### src/rtl/dmem_rmw_if.sv
// Signal bundle between the MEM stage, dmem_rmw_ctrl and the word-wide dmem.
// slave = the sequencer; master = the pipeline/memory side driving it.
interface dmem_rmw_if #(
  parameter int ADDR_W = 32
);
  logic              req_valid;
  logic              req_ready;
  logic              req_we;
  logic [1:0]        req_size;
  logic              req_unsigned;
  logic [ADDR_W-1:0] req_addr;
  logic [31:0]       req_wdata;

  logic              rsp_valid;
  logic [31:0]       rsp_rdata;
  logic              rsp_err;
  logic              stall;

  logic [ADDR_W-1:0] mem_ra;
  logic [31:0]       mem_rd;
  logic              mem_we;
  logic [ADDR_W-1:0] mem_wa;
  logic [31:0]       mem_wd;

  modport slave (
    input  req_valid, req_we, req_size, req_unsigned, req_addr, req_wdata, mem_rd,
    output req_ready, rsp_valid, rsp_rdata, rsp_err, stall,
           mem_ra, mem_we, mem_wa, mem_wd
  );

  modport master (
    output req_valid, req_we, req_size, req_unsigned, req_addr, req_wdata, mem_rd,
    input  req_ready, rsp_valid, rsp_rdata, rsp_err, stall,
           mem_ra, mem_we, mem_wa, mem_wd
  );
endinterface

### src/rtl/dmem_rmw_ctrl.sv
// Byte/half/word load-store sequencer onto an aligned word dmem; sub-word stores use read-modify-write.
// Optional build macro DMEM_MISALIGN_TRAP_EN: misaligned/illegal requests return rsp_err with no mem access.
module dmem_rmw_ctrl #(
  parameter int ADDR_W = 32
) (
  input logic       clk,
  input logic       rst_n,
  dmem_rmw_if.slave bus
);
  // state | meaning
  // IDLE  | ready to accept a request
  // RD    | aligned word read; load lane extract or store merge
  // WR    | full or merged word written to dmem
  // DONE  | one-cycle response strobe
  typedef enum logic [1:0] {IDLE, RD, WR, DONE} state_t;

  localparam logic [1:0] SZ_WORD = 2'b00;
  localparam logic [1:0] SZ_HALF = 2'b01;
  localparam logic [1:0] SZ_BYTE = 2'b10;

  state_t            state_q, state_d;
  logic [ADDR_W-1:0] addr_q, ra_q, wa_q;
  logic [1:0]        size_q;
  logic              we_q, uns_q;
  logic [15:0]       wdata_q;
  logic [31:0]       rdata_q, wd_q;

  logic              accept, req_bad, req_word;
  logic [1:0]        req_size_eff;
  logic [ADDR_W-1:0] req_addr_al, addr_al;
  logic [7:0]        lane_b;
  logic [15:0]       lane_h;
  logic [31:0]       load_ext, merged;
  logic              ready_c, stall_c, mem_we_c, rsp_valid_c;

  assign accept       = bus.req_valid && (state_q == IDLE);
  // size 11 only reaches the datapath when it is not trapped; it then behaves as a word
  assign req_size_eff = (bus.req_size == 2'b11) ? SZ_WORD : bus.req_size;
  assign req_word     = (req_size_eff == SZ_WORD);
  assign req_addr_al  = {bus.req_addr[ADDR_W-1:2], 2'b00};
  assign addr_al      = {addr_q[ADDR_W-1:2], 2'b00};

`ifdef DMEM_MISALIGN_TRAP_EN
  logic err_q;

  assign req_bad = (bus.req_size == 2'b11) ||
                   ((bus.req_size == SZ_HALF) && bus.req_addr[0]) ||
                   ((bus.req_size == SZ_WORD) && (bus.req_addr[1:0] != 2'b00));

  always_ff @(posedge clk or negedge rst_n) begin
    if (!rst_n) begin
      err_q <= 1'b0;
    end else if (accept) begin
      err_q <= req_bad;
    end
  end

  assign bus.rsp_err = err_q;
`else
  assign req_bad     = 1'b0;
  assign bus.rsp_err = 1'b0;
`endif

  always_ff @(posedge clk or negedge rst_n) begin
    if (!rst_n) begin
      state_q <= IDLE;
    end else begin
      state_q <= state_d;
    end
  end

  always_comb begin
    state_d     = state_q;
    ready_c     = 1'b0;
    stall_c     = 1'b1;
    mem_we_c    = 1'b0;
    rsp_valid_c = 1'b0;
    case (state_q)
      IDLE: begin
        ready_c = 1'b1;
        stall_c = 1'b0;
        if (accept) begin
          if (req_bad) begin
            state_d = DONE;
          end else if (bus.req_we && req_word) begin
            state_d = WR;
          end else begin
            state_d = RD;
          end
        end
      end
      RD: begin
        state_d = we_q ? WR : DONE;
      end
      WR: begin
        mem_we_c = 1'b1;
        state_d  = DONE;
      end
      DONE: begin
        rsp_valid_c = 1'b1;
        state_d     = IDLE;
      end
      default: begin
        state_d = IDLE;
      end
    endcase
  end

  // Lane extract for loads and lane replace for sub-word stores, both from the live read word
  always_comb begin
    lane_b = bus.mem_rd[{addr_q[1:0], 3'b000} +: 8];
    lane_h = addr_q[1] ? bus.mem_rd[31:16] : bus.mem_rd[15:0];

    case (size_q)
      SZ_BYTE: load_ext = {{24{lane_b[7] & ~uns_q}}, lane_b};
      SZ_HALF: load_ext = {{16{lane_h[15] & ~uns_q}}, lane_h};
      default: load_ext = bus.mem_rd;
    endcase

    merged = bus.mem_rd;
    case (size_q)
      SZ_BYTE: merged[{addr_q[1:0], 3'b000} +: 8] = wdata_q[7:0];
      SZ_HALF: begin
        if (addr_q[1]) begin
          merged[31:16] = wdata_q;
        end else begin
          merged[15:0] = wdata_q;
        end
      end
      default: merged = bus.mem_rd;
    endcase
  end

  always_ff @(posedge clk or negedge rst_n) begin
    if (!rst_n) begin
      addr_q  <= '0;
      size_q  <= SZ_WORD;
      we_q    <= 1'b0;
      uns_q   <= 1'b0;
      wdata_q <= '0;
      rdata_q <= '0;
      ra_q    <= '0;
      wa_q    <= '0;
      wd_q    <= '0;
    end else begin
      if (accept) begin
        addr_q  <= bus.req_addr;
        size_q  <= req_size_eff;
        we_q    <= bus.req_we;
        uns_q   <= bus.req_unsigned;
        wdata_q <= bus.req_wdata[15:0];
        rdata_q <= '0;
        // mem_ra / mem_wa / mem_wd only move when the access will actually use them
        if (!req_bad && !(bus.req_we && req_word)) begin
          ra_q <= req_addr_al;
        end
        if (!req_bad && bus.req_we && req_word) begin
          wa_q <= req_addr_al;
          wd_q <= bus.req_wdata;
        end
      end
      if (state_q == RD) begin
        if (we_q) begin
          wa_q <= addr_al;
          wd_q <= merged;
        end else begin
          rdata_q <= load_ext;
        end
      end
    end
  end

  assign bus.req_ready = ready_c;
  assign bus.stall     = stall_c;
  assign bus.mem_we    = mem_we_c;
  assign bus.rsp_valid = rsp_valid_c;
  assign bus.rsp_rdata = rdata_q;
  assign bus.mem_ra    = ra_q;
  assign bus.mem_wa    = wa_q;
  assign bus.mem_wd    = wd_q;
endmodule

### src/flat_wrapper.sv
// flat-port wrapper written by rule: the top's interface ports become plain ports
module dmem_rmw_ctrl_flat 
#(
  parameter int ADDR_W = 32
)
  (clk, rst_n, bus_req_valid, bus_req_we, bus_req_size, bus_req_unsigned, bus_req_addr, bus_req_wdata, bus_mem_rd, bus_req_ready, bus_rsp_valid, bus_rsp_rdata, bus_rsp_err, bus_stall, bus_mem_ra, bus_mem_we, bus_mem_wa, bus_mem_wd);
  dmem_rmw_if #(.ADDR_W(ADDR_W)) bus_i ();
  input logic clk;
  input logic rst_n;
  input wire logic [$bits(bus_i.req_valid)-1:0] bus_req_valid;
  input wire logic [$bits(bus_i.req_we)-1:0] bus_req_we;
  input wire logic [$bits(bus_i.req_size)-1:0] bus_req_size;
  input wire logic [$bits(bus_i.req_unsigned)-1:0] bus_req_unsigned;
  input wire logic [$bits(bus_i.req_addr)-1:0] bus_req_addr;
  input wire logic [$bits(bus_i.req_wdata)-1:0] bus_req_wdata;
  input wire logic [$bits(bus_i.mem_rd)-1:0] bus_mem_rd;
  output wire logic [$bits(bus_i.req_ready)-1:0] bus_req_ready;
  output wire logic [$bits(bus_i.rsp_valid)-1:0] bus_rsp_valid;
  output wire logic [$bits(bus_i.rsp_rdata)-1:0] bus_rsp_rdata;
  output wire logic [$bits(bus_i.rsp_err)-1:0] bus_rsp_err;
  output wire logic [$bits(bus_i.stall)-1:0] bus_stall;
  output wire logic [$bits(bus_i.mem_ra)-1:0] bus_mem_ra;
  output wire logic [$bits(bus_i.mem_we)-1:0] bus_mem_we;
  output wire logic [$bits(bus_i.mem_wa)-1:0] bus_mem_wa;
  output wire logic [$bits(bus_i.mem_wd)-1:0] bus_mem_wd;
  assign bus_i.req_valid = bus_req_valid;
  assign bus_i.req_we = bus_req_we;
  assign bus_i.req_size = bus_req_size;
  assign bus_i.req_unsigned = bus_req_unsigned;
  assign bus_i.req_addr = bus_req_addr;
  assign bus_i.req_wdata = bus_req_wdata;
  assign bus_i.mem_rd = bus_mem_rd;
  assign bus_req_ready = bus_i.req_ready;
  assign bus_rsp_valid = bus_i.rsp_valid;
  assign bus_rsp_rdata = bus_i.rsp_rdata;
  assign bus_rsp_err = bus_i.rsp_err;
  assign bus_stall = bus_i.stall;
  assign bus_mem_ra = bus_i.mem_ra;
  assign bus_mem_we = bus_i.mem_we;
  assign bus_mem_wa = bus_i.mem_wa;
  assign bus_mem_wd = bus_i.mem_wd;
  dmem_rmw_ctrl #(.ADDR_W(ADDR_W)) u_core (.clk(clk), .rst_n(rst_n), .bus(bus_i));
endmodule
### config.mk
export PLATFORM = ihp-sg13g2
export DESIGN_NAME = dmem_rmw_ctrl_flat
export DESIGN_NICKNAME = d
export VERILOG_FILES = /design/src/rtl/dmem_rmw_if.sv /design/src/rtl/dmem_rmw_ctrl.sv /design/src/flat_wrapper.sv
export SDC_FILE = /design/constraint.sdc
export NUM_CORES = 1
export LEC_CHECK = 0
export ABC_AREA = 1
export BUFFER_PORTS_ARGS = -buffer_cell sg13g2_buf_2
export CAP_MARGIN = 20
export CORE_MARGIN = 30
export CORE_UTILIZATION = 60
export CTS_BUF_LIST = sg13g2_buf_8
export DETAILED_ROUTE_END_ITERATION = 6
export PLACE_DENSITY = 0.89
export RECOVER_POWER = 100
export SYNTH_ARGS = -nofsm -noshare
export SYNTH_HDL_FRONTEND = slang
export SYNTH_SLANG_ARGS = --single-unit
### constraint.sdc
create_clock -name clk -period 2.2 [get_ports clk]
set_clock_uncertainty 0.05 [all_clocks]
set_input_delay 0.22 -clock clk [delete_from_list [all_inputs] [get_ports clk]]
set_output_delay 0.22 -clock clk [all_outputs]
set_load 0.02 [all_outputs]
Word-level counts from Yosys, hierarchy flattened
Index checks and enable logic that the tools add are counted.
Storage, ports and cells
  bits in registers: 180
  input port bits: 103
  output and inout port bits: 133
  logic and storage cells: 56
Cells by class
  $add $sub $neg: 1
  eq/ne operators: 7
  shift operators: 3
  mux-type cells: 26
  bitwise gates (word level): 4
  reduce and logical (&&, ||, !) cells: 5
Operator list (count)
  $mux W32: 11
  $pmux W32 S2: 2
  $mux W16: 3
  $bwmux W32: 1
  $shift A8 B7 Y32 const A: 1
  $shiftx A32 B6 Y8: 1
  $shiftx A8 B7 Y32: 1
  $eq A2 B2 Y1 const B: 4
  $pmux W2 S4: 1
  $neg A5 Y7: 1
  $mux W2: 3
  $mux W1: 5
  $eq A2 B1 Y1 const B: 2
  $logic_not A2 Y1: 2
  $and A1 B1 Y1: 2
  $logic_and A1 B1 Y1: 2
  $ne A2 B1 Y1 const B: 1
  $not A1 Y1: 2
  $reduce_and A2 Y1: 1

Logic depth before layout (Yosys ltp)
Gate-level depths: netlist of the first run.
  word-level depth: 8
  depth in mapped cells: 12
  gate-level depth less buffers: 9

Worst setup path after synthesis of the first run
OpenSTA, ideal clock, no wires.
  path kind: flip-flop to flip-flop
  start: register u_core.addr_q[1]
  end: register u_core.rdata_q[21] (netlist: u_core.bus.rsp_rdata[21])
  library setup time: 0.118 ns
  arrival time: 0.924 ns
  required time: 2.032 ns
  path slack: 1.108 ns
  stages on the path, launching flop included: 13
  path buffers: 4
  period minus slack after synthesis: 1.092 ns
  cells stage by stage: dfrbpq_1 > buf_8 > nand2_2 > buf_8 > nor2b_2 > nor2_2 > nand2_2 > nand3_1 > nand3_1 > buf_8 > buf_16 > nor2b_2 > nor2b_2
Between the ends
  cells in the longest elaborated chain, start to end: 5
  elaborated cells on any way between the ends: 7
  those cells by class: shift: 1; mux: 4; bitwise: 2
Ends and longest elaborated chain
  start: declaration: line dmem_rmw_ctrl.sv:22  | logic [ADDR_W-1:0] addr_q, ra_q, wa_q;
  start signal: assignment: line dmem_rmw_ctrl.sv:147  | addr_q <= bus.req_addr;
  $shiftx A32 B6 Y8 / $mux W16 (equally long branches): line dmem_rmw_ctrl.sv:111, dmem_rmw_ctrl.sv:112
  $and A1 B1 Y1 (on tied branches): line dmem_rmw_ctrl.sv:115, dmem_rmw_ctrl.sv:116
  $pmux W32 S2 (*): line dmem_rmw_ctrl.sv:114  | case (size_q)
  $mux W32 (*): line dmem_rmw_ctrl.sv:163  | if (we_q) begin
  $mux W32 (*): line dmem_rmw_ctrl.sv:162  | if (state_q == RD) begin
  end signal: assignment: line dmem_rmw_ctrl.sv:167  | rdata_q <= load_ext;
  end: declaration: line dmem_rmw_ctrl.sv:26  | logic [31:0] rdata_q, wd_q;
Mark *: on every way between the ends. The rest lies on a longest branch, timed or not.
A chain may end at the register's enable or synchronous reset.

Worst setup path after layout of the first run
  start: register u_core.state_q[0]
  end: register u_core.wd_q[26] (netlist: u_core.bus.mem_wd[26])
Between the ends
  cells in the longest elaborated chain, start to end: 5
  elaborated cells on any way between the ends: 6
  those cells by class: eq/ne: 1; mux: 3; reduce/logical: 2
Ends and longest elaborated chain
  start: declaration: line dmem_rmw_ctrl.sv:21  | state_t state_q, state_d;
  start signal: assignment: line dmem_rmw_ctrl.sv:68  | state_q <= state_d;
  $logic_not A2 Y1: line dmem_rmw_ctrl.sv:36  | assign accept = bus.req_valid && (state_q == IDLE);
  $logic_and A1 B1 Y1: line dmem_rmw_ctrl.sv:36
  $mux W32: line dmem_rmw_ctrl.sv:146  | if (accept) begin
  $mux W32: line dmem_rmw_ctrl.sv:163
  $mux W32 (*): line dmem_rmw_ctrl.sv:162
  end signal: assignment: line dmem_rmw_ctrl.sv:159  | wd_q <= bus.req_wdata;
  end signal: assignment: line dmem_rmw_ctrl.sv:165  | wd_q <= merged;
  end: declaration: line dmem_rmw_ctrl.sv:26
Marks and branches as above.

==> results of run 1 <==
[path summary, 6_finish.rpt]
| check | to | start | slack [ns] | cells after the start |
|---|---|---|---|---|
| max in group asynchronous | u_core.bus.mem_ra[11] | rst_n | 1.05 | 4 |
| max reg2reg | u_core.bus.mem_wd[26] | u_core.state_q[0] | 0.43 | 9 |
| min | u_core.wdata_q[12] | bus_req_wdata[12] | 0.05 | 3 |
| min reg2reg | u_core.bus.mem_wa[0] | u_core.bus.mem_wa[0] | 0.22 | 1 |
| max | u_core.bus.mem_wd[26] | u_core.state_q[0] | 0.43 | 9 |
| min in group asynchronous | u_core.bus.mem_wa[22] | rst_n | 0.39 | 2 |
[state kept, by name (all words and copies together), names as in the netlist]
signal / flops
u_core.size_q: 2
u_core.bus.rsp_rdata: 32
u_core.bus.mem_wa: 32
u_core.bus.mem_wd: 32
u_core.we_q: 1
u_core.wdata_q: 16
u_core.addr_q: 32
u_core.uns_q: 1
u_core.state_q: 2
u_core.bus.mem_ra: 30
[worst min-delay path, delay by kind of cell]
kind	cells	cell delay [ns]
and+or+nand+nor	1	0.05
buffers and inverters	1	0.06
AOI/OAI and AO/OA	1	0.04
[area by class of cell]
class                           count  share of cell area, %
Clock inverter                     12                  0.334
Tie cell                            3                  0.111
Sequential cell                   180                   45.1
Multi-Input combinational cell    691                   31.0
Clock buffer                       49                   5.91
Inverter                          120                   3.59
Timing Repair Buffer              350                   13.9
[kinds of logic after synthesis]
kind of cell / share of synthesized area, %
multiplexers: 0.547
other: 0.0438
AO/OA/AOI/OAI: 15.6
flip-flops: 53.2
buffers and inverters: 9.94
AND/OR/NAND/NOR: 20.7
[through the flow]
step	total power, µW	instances	setup slack [ns]
3_3_place_gp	11600	1344	0.666
4_1_cts	14400	1405	0.645
5_1_grt	14900	1405	0.260
6_report	14200	1405	0.431
3_5_place_dp	11800	1344	0.619
2_1_floorplan	10100	1061	1.11
[routing by layer]
| metal | global-route usage, % | share of wire [%] | wire, µm |
|---|---|---|---|
| Metal2 | 27.7 | 49 | 21500 |
| Metal3 | 17.4 | 45 | 19500 |
| Metal5 | 0 | 0.14 | 60 |
| Metal4 | 0.221 | 5.6 | 2420 |
[report_power, final]
group | switching (µW) | total (µW) | internal, µW
clock network | 969 | 2620 | 1650
logic | 2970 | 4520 | 1550
registers | 566 | 7060 | 6500
[layout by cell type (no fill, tap or decap)]
| master | count |
|---|---|
| buf_1 | 249 |
| nand2_1 | 221 |
| dfrbpq_1 | 180 |
| o21ai_1 | 141 |
| inv_1 | 121 |
| buf_2 | 101 |
| a21oi_1 | 68 |
| nor2_1 | 53 |
| nand3_1 | 49 |
| buf_8 | 49 |
| a22oi_1 | 42 |
| nor2b_1 | 26 |
| nor3_1 | 18 |
| a21o_1 | 17 |
| nor2b_2 | 15 |
| nand2_2 | 9 |
| nand2b_1 | 9 |
| nor2_2 | 8 |
| inv_4 | 5 |
| inv_2 | 5 |
| mux2_1 | 5 |
| nand4_1 | 5 |
| tielo | 3 |
| nor3_2 | 1 |
| a21oi_2 | 1 |
| inv_8 | 1 |
| and3_1 | 1 |
| and2_1 | 1 |
| nand3b_1 | 1 |
==> impl_metrics.json, run 1 <==
{
  "wire_per_inst_um": 30.9,
  "taps": 0,
  "powerDensity_nw_per_um2": 726,
  "grt_max_degree": 17,
  "critPathMaxStageDelay_ns": 0.27,
  "crit_family": "buffers and inverters",
  "first_pass_iters": 5,
  "clkSinkCount": 180,
  "ant_nets": 0,
  "fin_area_um2": 19600,
  "avgSynthCellArea_um2": 15.7,
  "max_freq_ghz": 0.565,
  "area_growth_pct": 18.0,
  "antenna_found_initial": 0,
  "path_max_fanout": 8,
  "setup_violations": 0,
  "crit_chain": "nor2_1 -> nand2_1 -> inv_4 -> nand2_1 -> inv_4 -> buf_1 -> buf_1 -> o21ai_1 -> o21ai_1",
  "multi_input_area_um2": 6070,
  "crit_slowest_cell": "nand2_1",
  "fin_hold_ws_ns": 0.0470,
  "regArea_um2": 8820,
  "fill_cells": 1320,
  "num_io_pins": 236,
  "p_leak_uw": 0.571,
  "syn_area_um2": 16600,
  "finalHoldViolations": 0,
  "initial_core_util_pct": 61.6,
  "status": "finished, violations left",
  "ys_seq_area_share_pct": 53.2,
  "ir_drop_mv": 10.9,
  "die-area_um2": 51200,
  "grt_first_pass_wirelength_mm": 63.8,
  "die_h_um": 226,
  "yosysTopAreaCell": "dfrbpq_1",
  "overflow": 0,
  "cts_max_level": 5,
  "synth_ff_type": "dfrbpq_1",
  "via_per_inst": 6.26,
  "synthCells": 1059,
  "synth_top_area_share_pct": 53.2,
  "max_cap_viol_count": 0,
  "yosys-top-cells-area": "dfrbpq_1 (53%), nand2_1 (9.6%), o21ai_1 (7.7%)",
  "synth_commonest_cells": "nand2_1 (219), dfrbpq_1 (180), o21ai_1 (141)",
  "finalMaxSlewViolations": 0,
  "period_share_pct": 80.4,
  "clock_path_buffers": 3,
  "fin_crit_ns": 1.77,
  "clk-insertion-delay-late_ns": 0.31,
  "postCtsHoldBufs": 0,
  "cts_setup_buffers": 0,
  "ys_ff_latch": 180,
  "cts_tree": "built",
  "num_vias": 8797,
  "path_buf_inv": 4,
  "cp.arrival_ns": 1.89,
  "n_antenna_cell": 0,
  "maxSlewHeadroom_pct": 89.6,
  "final_core_util_pct": 72.7,
  "critical_path_class": "reg2reg",
  "hp-class": "in2reg",
  "startpoint_type": "flip-flop",
  "cts_inserted_buffers": 49,
  "drtIter0Drc": 831,
  "drcViolationCount": 0,
  "dp_hpwl_mm": 35.5,
  "cts_resized": 0,
  "routed_wl_mm": 43.4,
  "violations": "max-fanout violations",
  "track_usage_pct": 11.1,
  "yosys_warnings": 1,
  "yosysMostFrequentCell": "nand2_1",
  "rsz0062_at_grt": "no",
  "die_w_um": 226,
  "fin_tns_setup_ns": 0,
  "grt_pass1_vias": 8605,
  "crit_required_ns": 2.32,
  "row_count": 43,
  "end_kind": "flip-flop",
  "num-nets-final": 1498,
  "placement.cell_area_um2": 18600,
  "yosysUniqueCellTypes": 31,
  "core_um2": 26900,
  "globalplace.congestion": 0.595,
  "worst_slew_pin_slew_ns": 0.260,
  "drv_fanout": 1,
  "io_buffers": 232,
  "drive_gt1_share_pct": 13.9,
  "clkSlewWorstSetupHoldPaths_ns": 0.03,
  "root_buffer": "buf_8"
}
(Power assumes the default switching activity.)
==> inputs of run 2 (changes only) <==
ABC_AREA = 0   (was 1)
CORE_UTILIZATION = 51   (was 60)
PLACE_DENSITY = 0.8   (was 0.89)
clock period = 1.4 ns   (was 2.2 ns; I/O delays follow)
==> run 2 against run 1 <==
  * Clock power rose by 58%
  * Die area grew 20%
  * Largest cell class unchanged
  * Register-to-register slack lost 0.39 ns
  * Hold slack got worse by 0.026 ns
  * Setup slack got worse by 0.39 ns
  * The run still ends with max-fanout violations unresolved
  * Cell area is 13% higher
  * Total power is 67% higher
  * Flip-flop and latch count did not move
  * Global-route usage fell by 1.0 points
  * Critical path depth is 1 higher
  * Combinational power up 81%
==> impl_metrics.json, run 2 <==
{
  "via_per_inst": 6.45,
  "ant_nets": 0,
  "max_cap_viol_count": 0,
  "n_antenna_cell": 0,
  "setup_violations": 0,
  "drv_fanout": 1,
  "maxSlewHeadroom_pct": 87.4,
  "gr-usage-metal4_pct": 1.01,
  "routed_wl_mm": 47.4,
  "cp.arrival_ns": 1.49,
  "grt_pass1_vias": 9064,
  "yosysTopAreaCell": "dfrbpq_1",
  "final_common_cell": "buf_1",
  "powerDensity_nw_per_um2": 1070,
  "use_metal3_pct": 15.9,
  "globalplace.congestion": 0.567,
  "critical_path_class": "reg2reg",
  "first_pass_iters": 5,
  "antenna_found_initial": 0,
  "synth_top_area_share_pct": 49.3,
  "initial_core_util_pct": 51.8,
  "hp-class": "in2reg",
  "cts_tree": "built",
  "yosys-top-cells-area": "dfrbpq_1 (49%), mux2_1 (10%), o21ai_1 (7.8%)",
  "core_um2": 34600,
  "fill_cells": 1750,
  "pre_cts_ws_ns": -0.134,
  "power_uw": 23700,
  "die_w_um": 247,
  "cts_inserted_buffers": 49,
  "path_max_fanout": 8,
  "cts_max_level": 5,
  "placement.cell_area_um2": 20000,
  "rsz0062_at_grt": "yes",
  "status": "finished, violations left",
  "startpoint_type": "flip-flop",
  "holdCritStartpoint": "bus_req_wdata[0]",
  "drtIter0Drc": 682,
  "row_count": 49,
  "clk-insertion-delay-late_ns": 0.30,
  "worst_slew_pin_slew_ns": 0.317,
  "grt_max_degree": 17,
  "crit_required_ns": 1.53,
  "root_buffer": "buf_8",
  "track_usage_pct": 10.0,
  "fin_hold_ws_ns": 0.0205,
  "yosys_warnings": 1,
  "taps": 0,
  "wire_per_inst_um": 33.5,
  "synthCells": 992,
  "finalHoldViolations": 0,
  "clock_path_buffers": 3,
  "avgSynthCellArea_um2": 18.0,
  "p_leak_uw": 0.941,
  "drive_gt1_share_pct": 19.5,
  "busiest_layer": "Metal2",
  "max_freq_ghz": 0.738,
  "cts_setup_buffers": 0,
  "ys_seq_area_share_pct": 49.3,
  "ys_ff_latch": 180,
  "finalMaxSlewViolations": 0,
  "num_io_pins": 236,
  "final_cell_mix": "buf_1 (243), dfrbpq_1 (180), o21ai_1 (154)",
  "area_growth_pct": 23.5,
  "grt_use_metal2_pct": 24.2,
  "yosysUniqueCellTypes": 33,
  "die-area_um2": 61200,
  "critPathLaunch": "u_core.state_q[0]",
  "end_kind": "flip-flop",
  "synth_commonest_cells": "dfrbpq_1 (180), o21ai_1 (154), nand2_1 (123)",
  "clkSinkCount": 180,
  "fin_area_um2": 22100,
  "rrSetupSlack_ns": 0.05,
  "dp_hpwl_mm": 36.9,
  "clkSlewWorstSetupHoldPaths_ns": 0.03,
  "num_vias": 9135,
  "die_h_um": 247,
  "dp_cells": 1287,
  "syn_area_um2": 17900,
  "violations": "max-fanout violations",
  "fin_crit_ns": 1.35,
  "layout.cells.non_filler": 1417,
  "overflow": 0,
  "yosysMostFrequentCell": "dfrbpq_1",
  "drcViolationCount": 0,
  "ir_drop_mv": 31.3,
  "io_buffers": 232,
  "num-nets-final": 1510,
  "period_share_pct": 96.7,
  "fin_ws_ns": 0.0456,
  "grt_first_pass_wirelength_mm": 69.3,
  "r2r_start": "u_core.state_q[0]",
  "synth_ff_type": "dfrbpq_1"
}
-- run 2: cell types whose count changed in the layout (fill, tap and decap cells not counted), moves of 16 or more --
| cell | before | now |
|---|---|---|
| mux2_1 | 5 | 103 |
| a21oi_1 | 68 | 38 |
| dlygate4sd3_1 | 0 | 69 |
| nand3_1 | 49 | 19 |
| a221oi_1 | 0 | 27 |
| buf_2 | 101 | 130 |
| a21o_1 | 17 | 1 |
| nor2_1 | 53 | 26 |
| a21oi_2 | 1 | 41 |
| inv_1 | 121 | 46 |
| nand2_1 | 221 | 123 |
-- run 2: report_power, final --
group	switching (µW)	internal, µW
Sequential	1050	10300
Clock	1550	2590
Combinational	4780	3410
-- run 2: cell type report --
class / count / area (µm²) / area share (%)
Timing Repair Buffer: 459 / 4400 / 19.9
Multi-Input combinational cell: 677 / 7440 / 33.6
Tie cell: 3 / 21.8 / 0.0985
Clock buffer: 49 / 1160 / 5.23
Clock inverter: 12 / 65.3 / 0.295
Inverter: 37 / 210 / 0.952
Sequential cell: 180 / 8820 / 39.9
-- run 2: per-stage QoR --
step / utilization (%) / setup TNS, ns
3_3_place_gp: 57.8 / 0
3_5_place_dp: 57.8 / -2.83
6_report: 63.9 / 0
5_1_grt: 63.9 / -0.0311
4_1_cts: 64.5 / -0.0106
2_1_floorplan: - / 0
-- run 2: final timing paths --
path | to | cells after the start
setup / recovery | u_core.bus.mem_wa[16] | 10
hold / removal | u_core.wdata_q[0] | 2
setup reg to reg | u_core.bus.mem_wa[16] | 10
hold reg to reg | u_core.bus.mem_wa[9] | 2
max in group asynchronous | u_core.bus.mem_ra[5] | 4
min in group asynchronous | u_core.addr_q[31] | 2
-- run 2: repair_timing --
item | in CTS | in global routing
gates resized for setup | 1 | 18
pin swaps | 0 | 0
hold endpoints to repair | 121 | 2
endpoints found under the setup margin | 27 | 53
hold buffers | 67 | 2
-- run 2: worst max-delay path: stages, from the launching register on --
cell      delay [ns]
dfrbpq_1        0.18
or2_1           0.14
inv_4           0.04
and4_1          0.17
buf_8           0.11
buf_8           0.08
buf_4           0.14
buf_4           0.14
nor2b_1         0.04
a21oi_2         0.07
o21ai_1         0.07
-- run 2: cells by family (layout without fill, tap and decap cells) --
logic type	count (synthesis)	in the layout	synth area share, %
AOI/OAI and AO/OA	299	299	17.6
xor gates and xnor gates	1	1	0.0811
buffers and inverters	134	557	9.14
DFF	180	180	49.3
muxes	103	103	10.4
other	1	3	0.0405
and+or+nand+nor	274	274	13.4
-- run 2: metal layers --
metal	up-vias	routed length, µm	share of wire [%]
Metal2	4284	23600	50
Metal1	4446	-	-
Metal5	-	49	0.10
Metal4	8	2920	6.2
Metal3	397	20900	44
==> inputs of run 3 (changes only) <==
BUFFER_PORTS_ARGS = -buffer_cell sg13g2_buf_4   (was -buffer_cell sg13g2_buf_2)
RECOVER_POWER = default   (was 100)
==> run 3 against run 2 <==
  * The flow still finishes with violations (max-fanout violations)
  * Critical path depth is 2 lower
  * Utilization is 4.9 points higher
  * Cell area is 7.6% higher
  * Register-to-register slack better by 0.05 ns
  * Critical path type unchanged
  * Via count is 0.71% lower
  * Non-clock buffer count is 17 higher
==> impl_metrics.json, run 3 (synthesis gave the netlist of run 2 again) <==
{
  "hp-class": "in2reg",
  "antenna_found_initial": 0,
  "crit_end": "u_core.bus.rsp_rdata[12]",
  "finalHoldViolations": 0,
  "track_usage_pct": 10.3,
  "cts_max_level": 5,
  "ir_drop_mv": 16.5,
  "globalplace.congestion": 0.562,
  "core_um2": 34600,
  "die-area_um2": 61200,
  "die_w_um": 247,
  "crit_required_ns": 1.52,
  "final_common_cell": "buf_4",
  "r2r_start": "u_core.size_q[1]",
  "max_cap_viol_count": 0,
  "max_freq_ghz": 0.765,
  "clk-insertion-delay-late_ns": 0.31,
  "drv_fanout": 1,
  "drtIter0Drc": 782,
  "maxSlewHeadroom_pct": 88.3,
  "cts_tree": "built",
  "critical_path_class": "reg2reg",
  "finalMaxSlewViolations": 0,
  "clkSinkCount": 180,
  "period_share_pct": 93.4,
  "setup_violations": 0,
  "grt_max_degree": 17,
  "grt_pass1_vias": 9366,
  "dp_hpwl_mm": 36.9,
  "final_cell_mix": "buf_4 (237), dfrbpq_1 (179), o21ai_1 (154)",
  "startpoint_type": "flip-flop",
  "row_count": 49,
  "critPathLaunch": "u_core.size_q[1]",
  "via_per_inst": 6.32,
  "status": "finished, violations left",
  "critPathMaxStageDelay_ns": 0.23,
  "rrSetupSlack_ns": 0.09,
  "final_core_util_pct": 68.8,
  "crit_family": "buffers and inverters",
  "fill_cells": 1565,
  "grt_first_pass_wirelength_mm": 71.3,
  "worst_slew_pin_slew_ns": 0.295,
  "num_vias": 9070,
  "clock_path_buffers": 3,
  "clkSlewWorstSetupHoldPaths_ns": 0.03,
  "fin_crit_ns": 1.31,
  "overflow": 0,
  "first_pass_iters": 5,
  "violations": "max-fanout violations",
  "r2r_cells": 8,
  "drcViolationCount": 0,
  "rr_endpoint": "u_core.bus.rsp_rdata[12]",
  "layout.cells.non_filler": 1434,
  "cts_inserted_buffers": 49,
  "io_buffers": 232,
  "path_max_fanout": 7,
  "area_growth_pct": 32.9,
  "taps": 0,
  "num_io_pins": 236,
  "n_antenna_cell": 0,
  "die_h_um": 247,
  "crit_slowest_cell": "dfrbpq_2",
  "wire_per_inst_um": 33.4,
  "cts_setup_buffers": 0,
  "end_kind": "flip-flop",
  "p_leak_uw": 0.891,
  "initial_core_util_pct": 51.8,
  "cp.depth": 8,
  "num-nets-final": 1527,
  "root_buffer": "buf_8",
  "ant_nets": 0,
  "crit_chain": "buf_2 -> buf_1 -> buf_4 -> buf_1 -> nand2_1 -> o21ai_1 -> a22oi_1 -> a22oi_1",
  "powerDensity_nw_per_um2": 1050,
  "dp_cells": 1296,
  "path_buf_inv": 4,
  "drive_gt1_share_pct": 28.2,
  "cp.arrival_ns": 1.43,
  "routed_wl_mm": 48.0
}
run 3: cell types whose count changed in the layout (fill, tap and decap cells not counted), moves of 2 or more:
cell           delta
nor2b_1           -2
buf_2           -104
nor2b_2           +2
buf_1           -116
dlygate4sd3_1     +8
buf_4           +229
run 3: tightest hold or removal path, delay by kind of cell:
kind | cells | cell delay (ns)
buf+inv | 1 | 0.07
compound gates | 1 | 0.07
simple gates | 1 | 0.04
run 3: cell type report:
type | count | area (µm²) | share of cell area [%]
sequential | 180 | 8820 | 37.1
multi-input combinational | 677 | 7450 | 31.3
timing repair buffer | 476 | 6070 | 25.5
clock buffer | 49 | 1160 | 4.86
inverter | 37 | 210 | 0.885
clock inverter | 12 | 65.3 | 0.275
tie | 3 | 21.8 | 0.0915
run 3: worst min path at each step:
stage	cells after the start	startpoint	slack, ns	to
after floorplan	0	rst_n	0.19	u_core.addr_q[0]
after global placement	2	u_core.addr_q[30]	0.22	u_core.bus.mem_wa[30]
after detailed placement	2	u_core.addr_q[29]	0.22	u_core.bus.mem_wa[29]
after CTS	3	bus_mem_rd[21]	0.003	u_core.bus.rsp_rdata[21]
after global routing	3	bus_mem_rd[21]	0.007	u_core.bus.rsp_rdata[21]
final	3	bus_mem_rd[21]	0.008	u_core.bus.rsp_rdata[21]
run 3: per-layer routing:
metal | wire length [µm] | track usage [%]
Metal2 | 24200 | 25.3
Metal3 | 21100 | 16.2
Metal4 | 2650 | 0.521
Metal5 | 16 | 0
run 3: what timing repair did:
item                                    4_1_cts  5_1_grt
endpoints found under the hold margin       136        0
endpoints found under the setup margin        0       31
hold buffers                                 77        0
gates resized for setup                       0       11
run 3: power by group:
| part | total (µW) | switching (µW) | internal [µW] |
|---|---|---|---|
| clock network | 4170 | 1580 | 2590 |
| logic | 9360 | 4840 | 4520 |
| registers | 11500 | 1110 | 10400 |
run 3: through the flow:
step / setup TNS (ns) / setup slack [ns] / hold slack [ns] / instance area [µm²] / power [µW]
after floorplan: 0 / 0.201 / 0.187 / 17900 / 16900
after global placement: 0 / 0.0820 / 0.215 / 21300 / 20300
after detailed placement: 0 / 0.0293 / 0.221 / 21300 / 20600
after CTS: 0 / 0.0550 / 0.00333 / 23800 / 24900
after global routing: -0.00374 / -0.00374 / 0.00747 / 23800 / 26200
final: 0 / 0.0924 / 0.00812 / 23800 / 25000
